$ cat src/rtl/fdiv_bank.sv
// -----------------------------------------------------------------------------
// fdiv_bank - multi-channel programmable frequency divider
//
// Each of CH channels divides fin by its own run-time divisor N and drives a
// low-then-high output: N-H cycles low followed by H cycles high. Divisor and
// high length are captured into shadow registers only at a period boundary,
// so an output never changes shape mid-period.
//
// Optional feature macro: FDIV_DUTY_EN
//   defined   : high length H = min(duty, N_eff), taken from the duty port
//   undefined : duty is ignored, H = N_eff - (N_eff >> 1)
//
// Parameters
//   WIDTH : counter / divisor / duty width in bits
//   CH    : number of independent channels
//
// Ports
//   fin   in  1         sole clock, rising edge
//   rst_n in  1         asynchronous active-low reset
//   en    in  CH        per-channel run enable
//   divn  in  CH*WIDTH  per-channel divisor, channel i at [i*WIDTH +: WIDTH]
//   duty  in  CH*WIDTH  per-channel high length, same packing
//   fout  out CH        divided outputs, registered
//   tick  out CH        one-cycle pulse at the start of each period, registered
// -----------------------------------------------------------------------------
module fdiv_bank #(
   parameter int WIDTH = 32,
   parameter int CH    = 4
) (
   input  logic                fin,
   input  logic                rst_n,
   input  logic [CH-1:0]       en,
   input  logic [CH*WIDTH-1:0] divn,
   input  logic [CH*WIDTH-1:0] duty,
   output logic [CH-1:0]       fout,
   output logic [CH-1:0]       tick
);

   typedef enum logic {
      IDLE = 1'b0,
      RUN  = 1'b1
   } state_t;

`ifndef FDIV_DUTY_EN
   // duty has no function in this build; the reduction feeds nothing and is
   // trimmed away, it only marks the port as intentionally unused.
   logic unused_duty;
   assign unused_duty = ^duty;
`endif

   for (genvar i = 0; i < CH; i++) begin : g_ch
      logic [WIDTH-1:0] n_in;
      logic [WIDTH-1:0] n_eff;
      logic [WIDTH-1:0] h_eff;
      logic [WIDTH-1:0] count;
      logic [WIDTH-1:0] n_a;
      logic [WIDTH-1:0] h_a;
      logic             fout_r;
      logic             tick_r;
      state_t           state;

      assign n_in  = divn[i*WIDTH +: WIDTH];
      // A divisor of 0 behaves as 1.
      assign n_eff = (n_in == '0) ? WIDTH'(1) : n_in;

`ifdef FDIV_DUTY_EN
      logic [WIDTH-1:0] d_in;
      assign d_in  = duty[i*WIDTH +: WIDTH];
      // Clamping to N keeps n_a - h_a from underflowing.
      assign h_eff = (d_in < n_eff) ? d_in : n_eff;
`else
      // Odd N puts the extra cycle in the high phase.
      assign h_eff = n_eff - (n_eff >> 1);
`endif

      always_ff @(posedge fin or negedge rst_n) begin
         if (!rst_n) begin
            state  <= IDLE;
            count  <= '0;
            n_a    <= WIDTH'(1);
            h_a    <= '0;
            fout_r <= 1'b0;
            tick_r <= 1'b0;
         end else begin
            // NOTE: non-blocking assignments make every branch below see the
            // pre-edge count/n_a/h_a, which the output rule depends on.
            case (state)
               IDLE: begin
                  fout_r <= 1'b0;
                  if (en[i]) begin
                     state  <= RUN;
                     n_a    <= n_eff;
                     h_a    <= h_eff;
                     count  <= WIDTH'(1);
                     tick_r <= 1'b1;
                  end else begin
                     count  <= '0;
                     tick_r <= 1'b0;
                  end
               end
               RUN: begin
                  if (!en[i]) begin
                     // Abandon the partial period; en low beats a wrap.
                     state  <= IDLE;
                     count  <= '0;
                     fout_r <= 1'b0;
                     tick_r <= 1'b0;
                  end else begin
                     fout_r <= (count > (n_a - h_a));
                     if (count >= n_a) begin
                        // Period boundary: the only point new settings land.
                        count  <= WIDTH'(1);
                        n_a    <= n_eff;
                        h_a    <= h_eff;
                        tick_r <= 1'b1;
                     end else begin
                        count  <= count + WIDTH'(1);
                        tick_r <= 1'b0;
                     end
                  end
               end
               default: begin
                  state  <= IDLE;
                  count  <= '0;
                  fout_r <= 1'b0;
                  tick_r <= 1'b0;
               end
            endcase
         end
      end

      assign fout[i] = fout_r;
      assign tick[i] = tick_r;
   end

endmodule

$ cat config.mk
export PLATFORM = asap7
export DESIGN_NAME = fdiv_bank
export DESIGN_NICKNAME = d
export VERILOG_FILES = /design/src/rtl/fdiv_bank.sv
export SDC_FILE = /design/constraint.sdc
export NUM_CORES = 2
export LEC_CHECK = 0
export BUFFER_PORTS_ARGS = -buffer_cell BUFx4_ASAP7_75t_R
export CAP_MARGIN = 20
export CORE_MARGIN = 1
export CORE_UTILIZATION = 42
export CORNER = WC
export DETAILED_ROUTE_END_ITERATION = 12
export PLACE_DENSITY = 0.68
export SYNTH_ARGS = -nofsm -noshare
export SYNTH_HDL_FRONTEND = slang
export SYNTH_SLANG_ARGS = --single-unit
$ cat constraint.sdc
# times in ps, capacitances in fF
create_clock -name fin -period 2890 [get_ports fin]
set_clock_uncertainty 20 [all_clocks]
set_input_delay 0 -clock fin [delete_from_list [all_inputs] [get_ports fin]]
set_output_delay 0 -clock fin [all_outputs]
set_load 1 [all_outputs]
# After elaboration in Yosys (flattened, before gate mapping)
# Cells that the tools add are included.
# word_totals
reg_bits,396
in_bits,262
out_inout_bits,8
word_cells,144
# classes
addsub,12
order_cmp,8
n_eq_ne,12
mux,76
bitwise,4
n_reduce_logical,8
# op_table
cell,n
two-way mux 32 bit,36
one-hot mux 32 bit (2 select lines),12
adder 32 x 1 -> 32 bit (second input constant),4
>= comparator 32 bit,4
> comparator 32 bit,4
logical NOT 32 bit,4
subtractor 32 x 31 -> 32 bit,4
subtractor 32 bit,4
two-way mux 1 bit,20
!= test 2 bit (second input constant),8
one-hot mux 1 bit (2 select lines),8
AND reduction 3 bit,4
!= test 2 x 1 -> 1 bit (second input constant),4
inverter 1 bit,4

# Longest topological paths before layout
# logic_depth
ltp_word,6
mapped_depth,16
mapped_depth_nobuf,16

# Worst setup path after synthesis
# Ideal clock, no wire load.
# synth_path
kind,register -> register
from,register g_ch[0].count[0]
to,register g_ch[0].count[31]
setup_ps,34.1
t_arrival_ps,988.1
t_required_ps,2835.9
path_slack_ps,1847.8
path_stages_with_launch,15
n_path_buf,1
period_less_slack_ps,1042.2
cell_sequence,DFFASRHQNx1 BUFx2 OR5x1 OR4x1 OR3x1 OR5x1 OR4x1 OR2x2 OR3x1 OR4x1 OR3x1 OR3x1 OR4x1 NOR2x1 OA21x2
# synth_via
elab_chain_len,4
word_cells_on_any_way,5
cone_classes,1 x add/sub; 1 x order compare; 3 x mux
# synth_lines
item,line,source
from (decl),55,logic [WIDTH-1:0] count;
from (signal assigned),117,count <= count + WIDTH'(1);
adder 32 x 1 -> 32 bit / >= comparator 32 bit (equally long branches),"117, 110",
two-way mux 32 bit *,110,if (count >= n_a) begin
two-way mux 32 bit *,102,if (!en[i]) begin
one-hot mux 32 bit (2 select lines) *,87,case (state)
# Mark *: on every way between the ends. The rest lies on a longest branch, timed or not.
# A chain may end at the register's enable or synchronous reset.

# Worst setup path in the final report
# layout_path
from,register g_ch[2].count[0]
to,register g_ch[2].count[31]
# layout_via
elab_chain_len,4
word_cells_on_any_way,5
cone_classes,1 x add/sub; 1 x order compare; 3 x mux
# layout_lines
item,line
from (decl),55
from (signal assigned),117
adder 32 x 1 -> 32 bit / >= comparator 32 bit (equally long branches),"117, 110"
two-way mux 32 bit *,110
two-way mux 32 bit *,102
one-hot mux 32 bit (2 select lines) *,87
# Marks and branches as above.

==> out/qor.yml <==
placed_design:
  placed_area_sq_um: 558
  post-place-ws_ps: 1775
  dpl.cell_count: 4754
  dp_hpwl_um: 8780
  io_buffers: 141
  place.gp.congestion: 0.596
clock_network:
  clk_latency_ps: 155
  clockBufferDepth: 3
  tritoncts: "built"
  cts_setup_buffers: 0
  clk_pin_slew_ps: 23
  cts_buffers: 28
  cts_root_buf: "BUFx8"
  numClockSinks: 396
  htree_levels: 1
logic_synthesis:
  syn-cell-area_sq_um: 527
  yosysSeqAreaShare_pct: 28.5
  synth_cell_type_count: 42
  yosysMostFrequentCell: "DFFASRHQNx1"
  synth.top_cells.by_count: "396 x DFFASRHQNx1, 395 x XNOR2x2, 391 x INVx1"
  yosys.area.top_type_share_pct: 28.5
  ys.flop_type: "DFFASRHQNx1"
  syn_inst: 4041
  ys_top_cells_by_area: "DFFASRHQNx1 28%, XNOR2x2 12%, AO21x1 6.1%, AND2x2 5.3%, XOR2x2 4.1%"
  synthArstFlopShare_pct: 100
  ys_seq_elements: 396
  syn_avg_cell_area_sq_um: 0.130
  synth-warning-count: 1
  synth_area_leader_cell: "DFFASRHQNx1"
hold_path:
  hold_depth: 7
  worstHoldEndpoint: "g_ch[2].count[0]$_DFF_PN0_"
  hold_path.class: "in -> reg"
  hold_start: "en[2]"
worst_setup_path:
  path_class: "reg -> reg"
  reg2reg_slack_ps: 1772
  r2r_cells: 13
  critPathLaunchType: "register"
  crit_required_ps: 2980
  cp-end-kind: "register"
  r2r_end: "g_ch[2].count[31]$_DFF_PN0_"
  worstPathArrival_ps: 1208
  reg2reg_from: "g_ch[2].count[0]$_DFF_PN0_"
  path_max_fanout: 7
final_layout:
  fin_area_sq_um: 629
  fin_cells: 5613
  areaGrowthSynthToFinish_pct: 19.3
  diodes: 0
  fin_nets: 5531
  drive_gt1_share_pct: 46.5
  final_util_pct: 50.7
drt:
  first_iter_violations: 1063
  first_pass_iters: 4
  m2Wirelength_um: 4840
  viasPerCell: 7.43
  drc_errors: 0
  route.m4.wl_um: 1240
  wl_per_cell_um: 2.19
  num_vias: 41700
  wl_um: 12300
  ant_nets: 0
  wl_m3_um: 5940
global_routing:
  gr-total-overflow: 0
  grt_max_degree: 71
  gr-usage-all-layers_pct: 10.3
  grt_pass1_vias: 37600
  grt_pass1_wl_um: 19200
pwr:
  p_per_area_nw_per_um2: 828
  power_uw: 521
  ir_drop_mv: 0.500
  p_leak_nw: 6650
timing:
  final.setup.tns_ps: 0
  setup_slack_ps: 1772
  holdWs_ps: 10.4
  hold_viol_final: 0
  period_share_pct: 38.7
  clock.fmax_mhz: 894
  period_minus_slack_ps: 1118
  max_slew_margin_pct: 19.6
  rsz0062_at_grt: "no"
  worst_pin_slew_ps: 257
  maxSlewViolCount: 0
  setup_viol: 0
run_status:
  status: "finished clean"
die:
  core_sq_um: 1240
  dieArea_sq_um: 1400
  fp.dieH_um: 37.4
  dieWidth_um: 37.4
  ios: 270
  start_util_pct: 42.5
  placement_rows: 130
job:
  maxCapViolations: 0
-- metal layers --
layer / GRT usage [%] / share of wire, % / vias to the layer above
M5: 1.58 / 2.1 / 0
M6: 0 / 0 / 0
M3: 20.8 / 48 / 2105
M7: 0 / 0 / -
M1: - / - / 16000
M2: 25.7 / 39 / 23400
M4: 2.01 / 10 / 166
-- logic make-up (layout without fill, tap and decap cells) --
family | Yosys count | after routing | share of synthesized area [%]
flops | 396 | 396 | 28.5
other cells | 1 | 396 | 0.00830
xor+xnor | 531 | 531 | 16.2
simple gates | 1356 | 1356 | 23.4
compound gates | 1060 | 1060 | 22.9
fa+ha+maj | 139 | 139 | 3.52
buf+inv | 558 | 1409 | 5.56
-- where the power goes --
group          leakage [nW]  total (mW)  internal, mW  switching, mW
Combinational          5540       0.282         0.154          0.123
Clock                   236       0.111        0.0598         0.0505
Sequential              878       0.128         0.108         0.0192
Total                  6650       0.521         0.322          0.192
-- worst max-delay path by stage --
stage	startpoint	end	slack, ps	cells after the start
floorplan	g_ch[0].count[0]$_DFF_PN0_	g_ch[0].count[31]$_DFF_PN0_	1848	14
global placement	g_ch[0].count[0]$_DFF_PN0_	g_ch[0].count[31]$_DFF_PN0_	1782	13
detailed placement	g_ch[0].count[0]$_DFF_PN0_	g_ch[0].count[31]$_DFF_PN0_	1775	13
CTS	g_ch[2].count[0]$_DFF_PN0_	g_ch[2].count[31]$_DFF_PN0_	1770	13
global route	g_ch[0].count[0]$_DFF_PN0_	g_ch[0].count[31]$_DFF_PN0_	1740	13
finish	g_ch[2].count[0]$_DFF_PN0_	g_ch[2].count[31]$_DFF_PN0_	1772	13
-- cell usage in the layout, fill, tap and decap left out, types with 23 or more instances in the layout --
cell           n
AND2x2       319
AND3x1       212
AND4x1        83
AND5x1        25
AO21x1       369
AO221x1       62
AO22x1        59
AOI21x1       62
BUFx16f       25
BUFx2        819
BUFx4        140
DFFASRHQNx1  396
INVx1        389
MAJx2        135
NAND2x1      245
NOR2x1       194
OA211x2      114
OA21x2       178
OA22x2        23
OAI21x1       82
OR2x2         97
OR3x1         77
OR4x1         61
OR5x1         27
TIEHIx1      396
XNOR2x2      395
XOR2x2       135
-- sequential cells by signal (all words and copies together) (netlist names) --
signal,count
g_ch.fout_r,4
g_ch.count,128
g_ch.n_a,128
g_ch.state,4
g_ch.tick_r,4
g_ch.h_a,128
-- what timing repair did --
action / CTS / global route
hold buffers: 807 / 0
endpoints found under the hold margin: 553 / 0
endpoints found under the setup margin: 0 / 0
-- critical path: stages (launching register included) --
cell	delay [ps]
DFFASRHQNx1	135
OR5x1	106
OR4x1	85
OR4x1	81
OR4x1	86
OR4x1	88
OR4x1	88
OR4x1	82
OR3x1	72
OR3x1	66
OR3x1	61
OR2x2	50
OAI21x1	20
AND2x2	34
-- cell type report --
type                            count  area [sq um]
Tap cell                          326          9.51
Sequential cell                   396           150
Clock buffer                       41          10.2
Inverter                          391          17.2
Tie cell                          396          17.3
Timing Repair Buffer              966          75.3
Multi-Input combinational cell   3086           348
Clock inverter                     11          1.52
Fill cell                        6367           613
No activity file was read; power rests on OpenSTA's default activity.
